==> src/rtl/cdm_pkg.sv <==
// -----------------------------------------------------------------------------
// cdm_pkg
// Shared definitions for the carry-disregard sequential multiplier:
//   OP_W / PROD_W / CNT_W : operand, product and bit-counter widths
//   state_e               : multiplier FSM state encoding
//   low_mask(k)           : 16-bit mask with the low k bits set
// -----------------------------------------------------------------------------
package cdm_pkg;

    localparam int OP_W   = 8;
    localparam int PROD_W = 16;
    localparam int CNT_W  = 3;

    typedef enum logic [1:0] {
        IDLE = 2'd0,
        RUN  = 2'd1,
        DONE = 2'd2
    } state_e;

    // Computed one bit wider so that k == PROD_W still yields all ones.
    function automatic logic [PROD_W-1:0] low_mask(input int unsigned k);
        logic [PROD_W:0] one_hot;
        one_hot = (PROD_W+1)'(1) << k;
        return PROD_W'(one_hot - (PROD_W+1)'(1));
    endfunction

endpackage : cdm_pkg

==> src/rtl/cdm_seq_mult8_if.sv <==
// -----------------------------------------------------------------------------
// cdm_seq_mult8_if
// Operand and result handshakes of the sequential multiplier.
//   in_valid / in_ready / a / b         : operand channel (producer -> block)
//   out_valid / out_ready / product     : result channel  (block -> consumer)
// Modports:
//   master : the environment driving operands and consuming products
//   slave  : the multiplier itself
// -----------------------------------------------------------------------------
interface cdm_seq_mult8_if;
    import cdm_pkg::*;

    logic              in_valid;
    logic              in_ready;
    logic [OP_W-1:0]   a;
    logic [OP_W-1:0]   b;
    logic              out_valid;
    logic              out_ready;
    logic [PROD_W-1:0] product;

    modport master (
        output in_valid, a, b, out_ready,
        input  in_ready, out_valid, product
    );

    modport slave (
        input  in_valid, a, b, out_ready,
        output in_ready, out_valid, product
    );

endinterface : cdm_seq_mult8_if

==> src/rtl/cla_sixteen.sv <==
// -----------------------------------------------------------------------------
// cla_sixteen
// 16-bit two-level carry-lookahead adder: four 4-bit lookahead groups whose
// group generate/propagate terms feed a second lookahead unit.
//   a, b : addends
//   cin  : carry in
//   s    : sum
//   cout : carry out of bit 15
// -----------------------------------------------------------------------------
module cla_sixteen (
    input  logic [15:0] a,
    input  logic [15:0] b,
    input  logic        cin,
    output logic [15:0] s,
    output logic        cout
);

    // Carries into bits 0..3 of a 4-wide lookahead group, all in parallel.
    function automatic logic [3:0] carries4(input logic [3:0] p,
                                            input logic [3:0] g,
                                            input logic       c0);
        logic [3:0] c;
        c[0] = c0;
        c[1] = g[0] | (p[0] & c0);
        c[2] = g[1] | (p[1] & g[0]) | (p[1] & p[0] & c0);
        c[3] = g[2] | (p[2] & g[1]) | (p[2] & p[1] & g[0])
                    | (p[2] & p[1] & p[0] & c0);
        return c;
    endfunction

    function automatic logic group_gen(input logic [3:0] p, input logic [3:0] g);
        return g[3] | (p[3] & g[2]) | (p[3] & p[2] & g[1])
                    | (p[3] & p[2] & p[1] & g[0]);
    endfunction

    logic [15:0] p;
    logic [15:0] g;
    logic [3:0]  grp_p;
    logic [3:0]  grp_g;
    logic [3:0]  grp_c;

    assign p = a ^ b;
    assign g = a & b;

    for (genvar n = 0; n < 4; n++) begin : g_group
        logic [3:0] c_bit;
        assign grp_p[n]      = &p[4*n +: 4];
        assign grp_g[n]      = group_gen(p[4*n +: 4], g[4*n +: 4]);
        assign c_bit         = carries4(p[4*n +: 4], g[4*n +: 4], grp_c[n]);
        assign s[4*n +: 4]   = p[4*n +: 4] ^ c_bit;
    end

    // Second level: carries into each group from the group G/P terms.
    assign grp_c = carries4(grp_p, grp_g, cin);
    assign cout  = group_gen(grp_p, grp_g) | ((&grp_p) & cin);

endmodule : cla_sixteen

==> src/rtl/cdm_seq_mult8.sv <==
// -----------------------------------------------------------------------------
// cdm_seq_mult8
// Sequential 8x8 unsigned shift-and-add multiplier. One partial product is
// accumulated per cycle (8 cycles). The low APPROX_BITS accumulator columns are
// combined by OR (carries dropped); the upper columns go through cla_sixteen.
//   clk  : rising-edge clock
//   rst  : asynchronous active-high reset
//   bus  : operand/result handshakes (slave side), see cdm_seq_mult8_if
// Parameter:
//   APPROX_BITS : 0..8, number of OR-combined low columns (0 = exact product)
// -----------------------------------------------------------------------------
module cdm_seq_mult8
    import cdm_pkg::*;
#(
    parameter int unsigned APPROX_BITS = 0
) (
    input  logic             clk,
    input  logic             rst,
    cdm_seq_mult8_if.slave   bus
);

    localparam logic [PROD_W-1:0] LOW_M = low_mask(APPROX_BITS);

    state_e            state_q, state_d;
    logic [PROD_W-1:0] acc_q,   acc_d;
    logic [CNT_W-1:0]  cnt_q,   cnt_d;
    logic [OP_W-1:0]   a_q,     a_d;
    logic [OP_W-1:0]   b_q,     b_d;

    logic [PROD_W-1:0] pp;
    logic [PROD_W-1:0] cla_s;
    logic              cla_cout;
    logic [PROD_W-1:0] acc_sum;

    // Partial product for the current multiplier bit.
    always_comb begin
        pp = b_q[cnt_q] ? (PROD_W'(a_q) << cnt_q) : '0;
    end

    // Low columns are forced to zero on both addends, so no carry can enter
    // column APPROX_BITS from below.
    cla_sixteen u_cla (
        .a    (acc_q & ~LOW_M),
        .b    (pp & ~LOW_M),
        .cin  (1'b0),
        .s    (cla_s),
        .cout (cla_cout)
    );

    always_comb begin
        acc_sum = (cla_s & ~LOW_M) | ((acc_q | pp) & LOW_M);
    end

    // The approximate sum never exceeds the exact product (<= 0xFE01), so the
    // adder carry-out must stay low while accumulating.
    a_no_overflow : assert property (
        @(posedge clk) disable iff (rst) (state_q == RUN) |-> !cla_cout
    );

    // State register.
    // NOTE: every flop, including the operand and accumulator registers, is
    // cleared by reset so an aborted operation leaves no residue behind.
    always_ff @(posedge clk or posedge rst) begin
        if (rst) begin
            state_q <= IDLE;
            acc_q   <= '0;
            cnt_q   <= '0;
            a_q     <= '0;
            b_q     <= '0;
        end else begin
            // NOTE: sequential state uses non-blocking assignments so all
            // flops sample pre-edge values regardless of statement order.
            state_q <= state_d;
            acc_q   <= acc_d;
            cnt_q   <= cnt_d;
            a_q     <= a_d;
            b_q     <= b_d;
        end
    end

    // Next-state and datapath update.
    always_comb begin
        // NOTE: hold-value defaults first, so no path through the case
        // leaves a signal unassigned and infers a latch.
        state_d = state_q;
        acc_d   = acc_q;
        cnt_d   = cnt_q;
        a_d     = a_q;
        b_d     = b_q;
        unique case (state_q)
            IDLE: begin
                // in_ready is high throughout IDLE, so in_valid is the handshake.
                if (bus.in_valid) begin
                    a_d     = bus.a;
                    b_d     = bus.b;
                    acc_d   = '0;
                    cnt_d   = '0;
                    state_d = RUN;
                end
            end
            RUN: begin
                acc_d = acc_sum;
                cnt_d = cnt_q + CNT_W'(1);
                if (cnt_q == CNT_W'(OP_W - 1)) begin
                    state_d = DONE;
                end
            end
            DONE: begin
                if (bus.out_ready) begin
                    state_d = IDLE;
                end
            end
            default: begin
                state_d = IDLE;
            end
        endcase
    end

    // Outputs decoded from the current state only.
    always_comb begin
        bus.in_ready  = (state_q == IDLE);
        bus.out_valid = (state_q == DONE);
        bus.product   = (state_q == DONE) ? acc_q : '0;
    end

endmodule : cdm_seq_mult8

==> src/flat_wrapper.sv <==
// flat-port wrapper written by rule: the top's interface ports become plain ports
module cdm_seq_mult8_flat import cdm_pkg::*;
#(
    parameter int unsigned APPROX_BITS = 0
)
  (clk, rst, bus_in_valid, bus_a, bus_b, bus_out_ready, bus_in_ready, bus_out_valid, bus_product);
  cdm_seq_mult8_if bus_i ();
  input  logic clk;
  input  logic rst;
  input wire logic [$bits(bus_i.in_valid)-1:0] bus_in_valid;
  input wire logic [$bits(bus_i.a)-1:0] bus_a;
  input wire logic [$bits(bus_i.b)-1:0] bus_b;
  input wire logic [$bits(bus_i.out_ready)-1:0] bus_out_ready;
  output wire logic [$bits(bus_i.in_ready)-1:0] bus_in_ready;
  output wire logic [$bits(bus_i.out_valid)-1:0] bus_out_valid;
  output wire logic [$bits(bus_i.product)-1:0] bus_product;
  assign bus_i.in_valid = bus_in_valid;
  assign bus_i.a = bus_a;
  assign bus_i.b = bus_b;
  assign bus_i.out_ready = bus_out_ready;
  assign bus_in_ready = bus_i.in_ready;
  assign bus_out_valid = bus_i.out_valid;
  assign bus_product = bus_i.product;
  cdm_seq_mult8 #(.APPROX_BITS(APPROX_BITS)) u_core (.clk(clk), .rst(rst), .bus(bus_i));
endmodule
==> config.mk <==
export PLATFORM = asap7
export DESIGN_NAME = cdm_seq_mult8_flat
export DESIGN_NICKNAME = d
export VERILOG_FILES = /design/src/rtl/cdm_pkg.sv /design/src/rtl/cdm_seq_mult8_if.sv /design/src/rtl/cla_sixteen.sv /design/src/rtl/cdm_seq_mult8.sv /design/src/flat_wrapper.sv
export SDC_FILE = /design/constraint.sdc
export NUM_CORES = 1
export LEC_CHECK = 0
export ABC_AREA = 1
export BUFFER_PORTS_ARGS = -buffer_cell BUFx2_ASAP7_75t_R
export CORE_MARGIN = 1.2
export CORE_UTILIZATION = 54
export CORNER = BC
export CTS_CLUSTER_SIZE = 28
export DETAILED_ROUTE_END_ITERATION = 8
export GPL_TIMING_DRIVEN = 0
export PLACE_DENSITY = 0.78
export SKIP_LAST_GASP = 1
export SLEW_MARGIN = 20
export SYNTH_ARGS = -nofsm -noshare
export SYNTH_HDL_FRONTEND = slang
export SYNTH_HIERARCHICAL = 1
export SYNTH_MINIMUM_KEEP_SIZE = 0
export SYNTH_SLANG_ARGS = --single-unit
==> constraint.sdc <==
# times in ps, capacitances in fF
create_clock -name clk -period 320 [get_ports clk]
set_input_delay 64 -clock clk [delete_from_list [all_inputs] [get_ports clk]]
set_output_delay 64 -clock clk [all_outputs]
set_load 1 [all_outputs]
-- After elaboration in Yosys (flattened, before gate mapping)
Index checks and enable logic that the tools add are counted.
- bits in registers: 37
- word-level logic and storage cells: 122
- add/subtract/negate cells: 1
- order comparisons: 1
- equal/unequal tests: 6
- shift operators: 1
- mux-type cells: 12
- bitwise logic cells: 89
- reduce and logical (&&, ||, !) cells: 7
- operator list (operator ; number):
    1-bit AND ; 50
    16-bit two-way mux ; 3
    1-bit OR ; 33
    16-bit case mux with 2 select lines ; 1
    8-bit by 3-bit << shifter with 16-bit output ; 1
    16-bit XOR ; 1
    4-bit XOR ; 4
    15-bit AND ; 1
    4-bit AND reduction ; 2
    2-bit two-way mux ; 3
    2-bit case mux with 3 select lines ; 1
    3-bit case mux with 2 select lines ; 1
    3-bit by 4-bit less-than comparator with 1-bit output (second input constant) ; 1
    2-bit inequality test (second input constant) ; 2
    2-bit AND reduction ; 2
    3-bit by 1-bit adder with 3-bit output (second input constant) ; 1
    1-bit binary-select mux with 3-bit select ; 1
    3-bit equality test (second input constant) ; 1
    3-bit two-way mux ; 1
    3-bit AND reduction ; 1
    2-bit by 1-bit equality test with 1-bit output (second input constant) ; 1
    2-bit equality test (second input constant) ; 1
    2-bit zero test ; 1
    2-bit by 1-bit inequality test with 1-bit output (second input constant) ; 1
    2 further kinds ; 2

-- Depth between registers and ports, before layout
Gate-level depths: netlist of the first run.
- depth in word-level cells: 15
- gate-level depth with buffers: 18
- mapped depth without buffers: 16

-- By module
Netlist of the first run, hierarchy kept.
- modules (own cells, without submodules) (module ; times used ; cells each ; area an instance (sq um) ; seq. area each (sq um)):
    cdm_seq_mult8 ; 1 ; 245 ; 33.592 ; 14.026
    cla_sixteen ; 1 ; 150 ; 15.951 ; 0.000

-- Worst setup path before layout of the first run
Ideal clock, no wire load.
- path kind: reg2reg
- start point: register u_core.cnt_q[0]
- end point: register u_core.acc_q[13]
- arrival time: 304.6 ps
- required time: 305.0 ps
- setup slack: 0.4 ps
- cell stages (with the launch flop): 18
- cells stage by stage: DFFASRHQNx1 BUFx6f INVx8 BUFx12f NOR2x1 OAI21x1 NOR2x1 AOI21x1 NOR2x1 XOR2x2 NAND2x2 INVx1 NAND2x1 OAI21x1 NOR2x1 FAx1 XOR2x2 AO32x1
- RTL lines (item ; line ; source):
    start: declaration ; cdm_seq_mult8.sv:26 ; logic [CNT_W-1:0] cnt_q, cnt_d;
    start signal: assignment ; cdm_seq_mult8.sv:75 ; cnt_q <= cnt_d;
    1-bit binary-select mux with 3-bit select ; cdm_seq_mult8.sv:37 ; pp = b_q[cnt_q] ? (PROD_W'(a_q) << cnt_q) : '0;
    1-bit two-way mux (not written as such) ; cdm_seq_mult8.sv:37 ;
    16-bit two-way mux * ; cdm_seq_mult8.sv:37 ;
    net u_core.pp[9] ; cdm_seq_mult8.sv:30 ; logic [PROD_W-1:0] pp;
    15-bit AND or 16-bit XOR (tied branches) ; cla_sixteen.sv:43, cla_sixteen.sv:42 ;
    1-bit AND (on tied branches) ; cla_sixteen.sv:32, cla_sixteen.sv:33 ;
    1-bit OR or 1-bit AND (tied branches) ; cla_sixteen.sv:32, cla_sixteen.sv:33 ;
    1-bit OR ; cla_sixteen.sv:33 ; | (p[3] & p[2] & p[1] & g[0]);
    1-bit OR ; cla_sixteen.sv:26 ; c[3] = g[2] | (p[2] & g[1]) | (p[2] & p[1] & g[0])
    1-bit OR * ; cla_sixteen.sv:26 ;
    1-bit AND * ; cla_sixteen.sv:24 ; c[1] = g[0] | (p[0] & c0);
    1-bit OR * ; cla_sixteen.sv:24 ;
    4-bit XOR * ; cla_sixteen.sv:50 ; assign s[4*n +: 4] = p[4*n +: 4] ^ c_bit;
    net u_core.acc_sum[13] ; cdm_seq_mult8.sv:33 ; logic [PROD_W-1:0] acc_sum;
    16-bit case mux with 2 select lines * ; cdm_seq_mult8.sv:90 ; unique case (state_q)
    end signal: assignment ; cdm_seq_mult8.sv:66 ; acc_q <= '0;
    end signal: assignment ; cdm_seq_mult8.sv:74 ; acc_q <= acc_d;
    end: declaration ; cdm_seq_mult8.sv:25 ; logic [PROD_W-1:0] acc_q, acc_d;
Mark *: on every way through the listed nets, which the timed path passes. The rest lies on a longest branch. The select of a mux whose other input is x is not followed.
A chain may end at the register's enable or synchronous reset.

-- Worst setup path after layout of the first run
Ends and elaborated chain as after synthesis.

==> metrics.md, run 1 <==
| Metric | Value |
|---|---|
| VDD IR-drop max | `7.60 mV` |
| Initial drt markers | `37` |
| CTS Buf Count | `5` |
| Power Dens Cells | `30300 nW/um2` |
| Final period util | `1.02` |
| Peak Freq | `3.08 GHz` |
| Outcome | `complete, but fails checks` |
| Worst EP arrival | `351 ps` |
| CP Launch Type | `flip-flop` |
| GRT Util Overall | `0.0827` |
| Reg clk slew, reported paths | `27 ps` |
| Die height | `11.9 um` |
| Final core area utilization | `0.702` |
| Filler instances | `476` |
| Hold depth | `2` |
| Detailed Route WL | `944 um` |
| GP Congestion | `0.558` |
| CORE AREA | `86.8 um2` |
| Flop-to-flop setup slack | `-5 ps` |
| Buffers added on ports | `37` |
| Leakage power | `36.2 nW` |
| Num rows | `34` |
| Max-cap violations | `0` |
| TritonCTS clock tree | `done` |
| Setup slack after layout | `-5.13 ps` |
| FF/Latch Area | `14.0 um2` |
| Htree depth | `2` |
| Total power | `0.00185 W` |
| Hold EP | `u_core/b_q[4]$_DFFE_PP0P_` |
| Worst slew pin tran | `79.4 ps` |
| Critical Path Fanout Max | `6` |
| Mean Syn Cell Area | `0.126 um2` |
| GR peak layer | `M3` |
| M2 usage | `0.176` |
| Vias in the first global route | `3433` |
| First-pass GRT wire length | `1.53 mm` |
| RR Endpoint | `u_core/acc_q[13]$_DFFE_PP0P_` |
| Final slew viol count | `0` |
| Hold_ws | `35.6 ps` |
| RSZ-0062 raised after global routing | `true` |
| RR Startpoint | `u_core/cnt_q[0]$_DFFE_PP0P_` |
| Remaining Overflow, GRT | `0` |
| Area of the multi-input gates | `31.8 um2` |
| GR Util M3 | `0.182` |
| Tmin final | `325 ps` |
| Crit path capture type | `flip-flop` |
| Fin. Hold Viols | `0` |
| Initial Util | `0.567` |
| N_diodes | `0` |
| Clock buffer depth | `2` |
| Hold WC Path Type | `input pin to flip-flop` |
| HPWL Detailed | `706 um` |
| Ys Warns | `34` |
| FF-to-FF path depth | `17` |
| Relative slew margins | `0.752` |
| Setup Skew | `3.81 ps` |
| Area grow syn2layout | `23.8%` |
| Worst skew pair latency | `40 ps` |
| Drt drc | `0` |
| Via count | `3645` |
| Die area | `143 um2` |
| Die W | `11.9 um` |
| Min-delay src | `bus_b[4]` |
| Final setup TNS | `-5.13 ps` |
| Largest net degree at the start of global routing | `38` |
| CP Data Required Time | `346 ps` |
| Crit. Startpoint | `u_core/cnt_q[0]$_DFFE_PP0P_` |
| Ratio of cells with drive above 1 in the final layout | `0.361` |
| Pre-antenna DRT Iters | `4` |
| Final nets | `531` |
| Vias per inst | `6.34` |
| Io pins | `38` |
| Post-synthesis cell count | `391` |
| Final setup viols | `1` |
| Failing checks | `negative setup slack` |
| Synthesized area | `49.2 um2` |
| Crit path kind | `flip-flop to flip-flop` |
| M4 Use GR | `0.0226` |
| Antenna Nets Post-Route | `0` |
| Avg WL per Cell | `1.64 um` |
| Root Buffer Master | `BUFx2` |
| Clock sink count | `37` |
==> critical path: stages (launching register included) <==
cell	delay, ps
DFFASRHQNx1	46
BUFx6f	19
BUFx3	15
AOI21x1	8
NAND2x1	9
AOI21x1	14
NOR2x2	13
BUFx3	18
NOR2x1	11
XOR2x2	30
NAND2x2	11
INVx2	10
NAND2x1	11
OAI21x1	17
NOR2x2	10
FAx1	18
XOR2x2	28
AO32x1	18
==> layer usage <==
| metal | routed length, um | share of wire |
|---|---|---|
| M2 | 336 | 0.36 |
| M5 | 21 | 0.022 |
| M4 | 77 | 0.082 |
| M6 | 0 | 0 |
| M7 | 0 | 0 |
| M3 | 508 | 0.54 |
==> worst max-delay path by stage <==
stage | to | slack [ps]
after floorplan | u_core/acc_q[13]$_DFFE_PP0P_ | 0.4
after global placement | u_core/acc_q[13]$_DFFE_PP0P_ | -14
after detailed placement | u_core/acc_q[13]$_DFFE_PP0P_ | -17
after CTS | u_core/acc_q[13]$_DFFE_PP0P_ | -1
after global routing | u_core/acc_q[13]$_DFFE_PP0P_ | -16
final | u_core/acc_q[13]$_DFFE_PP0P_ | -5
==> cells in the final DEF (no fill, tap or decap), drive strengths merged, types with 7 or more instances in the layout <==
master	instances
XNOR2	8
NOR2	58
XOR2	18
INV	56
AND3	23
OAI21	32
TIEHI	37
OA21	19
BUF	94
AO32	16
NAND2	52
DFFASRHQN	37
AND2	7
AOI21	32
==> power breakdown <==
group	internal (W)	switching, W	leakage [nW]
combinational	0.000633	0.000758	31.3
sequential	0.000267	0.0000599	4.22
clock	0.0000673	0.0000618	0.718
total	0.000967	0.000880	36.2
==> stage by stage <==
step                      worst slack (ps)  instances  cell area [um2]
after floorplan                      0.423        429             50.8
after global placement               -14.0        534             55.5
after detailed placement             -17.1        534             55.5
after CTS                            -1.03        562             58.8
after global routing                 -15.8        575             60.9
final                                -5.13        575             60.9
==> what timing repair did <==
action	in CTS	in global routing
setup buffers	20	10
setup endpoints to repair	3	7
hold buffers	0	0
cloned	0	1
gates resized for setup	11	15
pin swaps	22	22
==> flip-flops by register name, summed over array words and instances (netlist names) <==
register	flops
u_core/a_q	8
u_core/acc_q	16
u_core/b_q	8
u_core/cnt_q	3
u_core/state_q	2
==> cell type report <==
class | count | area share
inverters | 56 | 0.0452
clock buffers | 8 | 0.0148
plain buffers | 16 | 0.0306
multi-input cells | 280 | 0.522
well taps | 68 | 0.0326
repair buffers | 70 | 0.0960
tie cells | 40 | 0.0287
flip-flops and latches | 37 | 0.230
(Power assumes the default switching activity.)
==> run 2: changes to the inputs <==
--- a/config.mk
+++ b/config.mk
@@ -7,13 +7,15 @@
 export LEC_CHECK = 0
 export ABC_AREA = 1
 export BUFFER_PORTS_ARGS = -buffer_cell BUFx2_ASAP7_75t_R
+export CELL_PAD_IN_SITES_DETAIL_PLACEMENT = 1
+export CELL_PAD_IN_SITES_GLOBAL_PLACEMENT = 1
 export CORE_MARGIN = 1.2
-export CORE_UTILIZATION = 54
+export CORE_UTILIZATION = 43
 export CORNER = BC
 export CTS_CLUSTER_SIZE = 28
 export DETAILED_ROUTE_END_ITERATION = 8
 export GPL_TIMING_DRIVEN = 0
-export PLACE_DENSITY = 0.78
+export PLACE_DENSITY_LB_ADDON = 0.1
 export SKIP_LAST_GASP = 1
 export SLEW_MARGIN = 20
 export SYNTH_ARGS = -nofsm -noshare
==> run 2 against run 1 <==
Effect of this change:
- the run still ends with negative setup slack unresolved
- via count down 2.5%
- utilization down 15 points
- sequential power about the same
- die area up 20%
- worst setup slack better by 4.3 ps
- sequential share of layout area down 0.33 points
- total power up 2.1%
- sequential cell count unchanged
- design area up 1.4%
- combinational power about the same
- non-clock buffer count down 1
- cell count up 1.6%
==> metrics.md, run 2 (synthesized netlist as in run 1, its figures left out) <==
| Metric | Value |
|---|---|
| Leakage power | `36.9 nW (+2.0%)` |
| Area post-placement | `55.8 um2 (+0.53%)` |
| GP Congestion | `0.529 (-5.3%)` |
| Vias per inst | `6.09 (-4.0%)` |
| Max reg flops | `16 (unchanged)` |
| First-pass GRT wire length | `1.68 mm (+9.7%)` |
| Delay-heaviest family, CP | `simple AND/OR/NAND/NOR gates` |
| Most common cell after layout, fill and taps aside | `INVx1` |
| Clock sink count | `37 (unchanged)` |
| Detailed Route WL | `1.02 mm (+7.5%)` |
| Final slew viol count | `0 (unchanged)` |
| Outcome | `complete, but fails checks` |
| Failing checks | `negative setup slack` |
| Clock buffer depth | `2 (unchanged)` |
| Vias in the first global route | `3651 (+6.4%)` |
| Reg clk slew, reported paths | `18 ps (-9 ps)` |
| Io pins | `38 (unchanged)` |
| Peak Freq | `3.12 GHz (+1.3%)` |
| TritonCTS clock tree | `done` |
| Htree depth | `2 (unchanged)` |
| Initial Util | `0.439 (-0.128)` |
| CP Launch Type | `flip-flop` |
| Drt drc | `0 (unchanged)` |
| Final period util | `1.00 (-0.0134)` |
| Die height | `13.1 um (+9.6%)` |
| Relative slew margins | `0.783 (+0.0310)` |
| HPWL Detailed | `793 um (+12%)` |
| Largest Register | `u_core/acc_q` |
| Max-cap violations | `0 (unchanged)` |
| Area of the multi-input gates | `31.9 um2 (+0.37%)` |
| Setup slack after layout | `-0.834 ps (+4.30 ps)` |
| GRT Util Overall | `0.0766 (-0.00604)` |
| Commonest non-fill, non-tap cells in the layout | `INVx1, BUFx2, NAND2x1, DFFASRHQNx1, TIEHIx1` |
| Root Buffer Master | `BUFx4` |
| FF/Latch Area | `14.0 um2 (unchanged)` |
| Worst-path cell chain | `BUFx6f > INVx8 > NAND2x1 > NAND2x1 > AOI21x1 > NOR2x2 > BUFx6f > NOR2x2 > BUFx6f > XNOR2x2 > NOR2x2 > AOI21x1 > OAI21x1 > NOR2x2 > FAx1 > XOR2x2 > AO32x1` |
| Max stage delay on crit path | `44 ps (-2 ps)` |
| Tmin final | `321 ps (-4.30 ps)` |
| Final setup viols | `1 (unchanged)` |
| Crit path max-delay cell type | `DFFASRHQNx1` |
| Area grow syn2layout | `25.6%` |
| Hold WC Path Type | `input pin to async pin` |
| M4 wire length | `52 um (-32%)` |
| Filler instances | `840 (+76%)` |
| CORE AREA | `112 um2 (+29%)` |
| Remaining Overflow, GRT | `0 (unchanged)` |
| RSZ-0062 raised after global routing | `true` |
| Crit path capture type | `flip-flop` |
| Worst EP arrival | `351 ps (about the same)` |
| Cell mode on critical path | `NOR2x2` |
| Worst path bufs/invs | `4 (unchanged)` |
| Final setup TNS | `-0.834 ps (+4.30 ps)` |
| Num rows | `39 (+15%)` |
| Via count | `3555 (-2.5%)` |
| Setup Skew | `2.58 ps (-1.23 ps)` |
| Total power | `0.00189 W (+2.1%)` |
| Post-route cell area | `61.8 um2 (+1.4%)` |
| Antenna Nets Post-Route | `0 (unchanged)` |
| Fin. Hold Viols | `0 (unchanged)` |
| Crit path kind | `flip-flop to flip-flop` |
| Avg WL per Cell | `1.74 um (+5.9%)` |
| CTS Buf Count | `5 (unchanged)` |
| Hold_ws | `32.6 ps (-2.95 ps)` |
| Die W | `13.1 um (+9.6%)` |
| Die area | `171 um2 (+20%)` |
| CP Data Required Time | `350 ps (+4 ps)` |
| Buffers added on ports | `37 (unchanged)` |
| Power Dens Cells | `30500 nW/um2 (+0.61%)` |
| CTS Hold Bufs | `0 (unchanged)` |
| Pre-CTS setup slack | `-17.3 ps (-0.247 ps)` |
| Worst slew pin tran | `69.5 ps (-9.91 ps)` |
| Ratio of cells with drive above 1 in the final layout | `0.366 (+0.00467)` |
| Post-route M2 wirelength | `389 um (+16%)` |
| DR WL M3 | `548 um (+7.9%)` |
| Worst skew pair latency | `43 ps (+3 ps)` |
| Critical Path Fanout Max | `6 (unchanged)` |
| N_diodes | `0 (unchanged)` |
| Final nets | `530 (-0.19%)` |
| Biggest regs | `u_core/acc_q (16), u_core/a_q (8), u_core/b_q (8)` |
| VDD IR-drop max | `12.1 mV (+60%)` |
| Largest net degree at the start of global routing | `38 (unchanged)` |
| Pre-antenna DRT Iters | `4 (unchanged)` |
| Initial drt markers | `56 (+51%)` |
==> run 2: cell count changes in the layout (fill, tap and decap cells not counted), sizes merged <==
cell  previous run  this run
BUF             94        93
==> run 2: final timing paths <==
path / slack (ps) / cells after the start / endpoint / from
min reg2reg: 49 / 2 / u_core/b_q[1]$_DFFE_PP0P_ / u_core/b_q[1]$_DFFE_PP0P_
max reg2reg: -0.8 / 17 / u_core/acc_q[13]$_DFFE_PP0P_ / u_core/cnt_q[0]$_DFFE_PP0P_
max: -0.8 / 17 / u_core/acc_q[13]$_DFFE_PP0P_ / u_core/cnt_q[0]$_DFFE_PP0P_
max in group asynchronous: 230 / 3 / u_core/a_q[2]$_DFFE_PP0P_ / rst
min in group clk: 34 / 2 / u_core/b_q[1]$_DFFE_PP0P_ / bus_b[1]
min: 33 / 2 / u_core/acc_q[8]$_DFFE_PP0P_ / rst
==> run 2: final cells by class <==
| class | count | area share |
|---|---|---|
| plain buffers | 16 | 0.0302 |
| repair buffers | 69 | 0.0989 |
| inverters | 56 | 0.0448 |
| flip-flops and latches | 37 | 0.227 |
| clock buffers | 8 | 0.0177 |
| well taps | 78 | 0.0368 |
| tie cells | 40 | 0.0283 |
| multi-input cells | 280 | 0.516 |
==> run 2: layer usage <==
layer,part of all wire,global-route usage
M4,0.051,0.0184
M3,0.54,0.170
M6,0,0
M2,0.38,0.163
M5,0.024,0.0190
M7,0,0
==> run 2: stage by stage <==
| stage | util | cells |
|---|---|---|
| after detailed placement | 0.498 | 544 |
| after global routing | 0.551 | 584 |
| after global placement | 0.498 | 544 |
| after floorplan | - | 429 |
| final | 0.551 | 584 |
| after CTS | 0.527 | 570 |
==> run 2: power by group <==
part	total, W	internal [W]	switching (W)
combinational	0.00141	0.000640	0.000771
sequential	0.000326	0.000268	0.0000579
clock	0.000148	0.0000864	0.0000613
==> run 2: what timing repair did <==
item                       4_1_cts  5_1_grt
setup endpoints to repair        3        7
pin swaps                       23       33
cloned                           0        1
setup buffers                   18       11
resized for setup                9       25
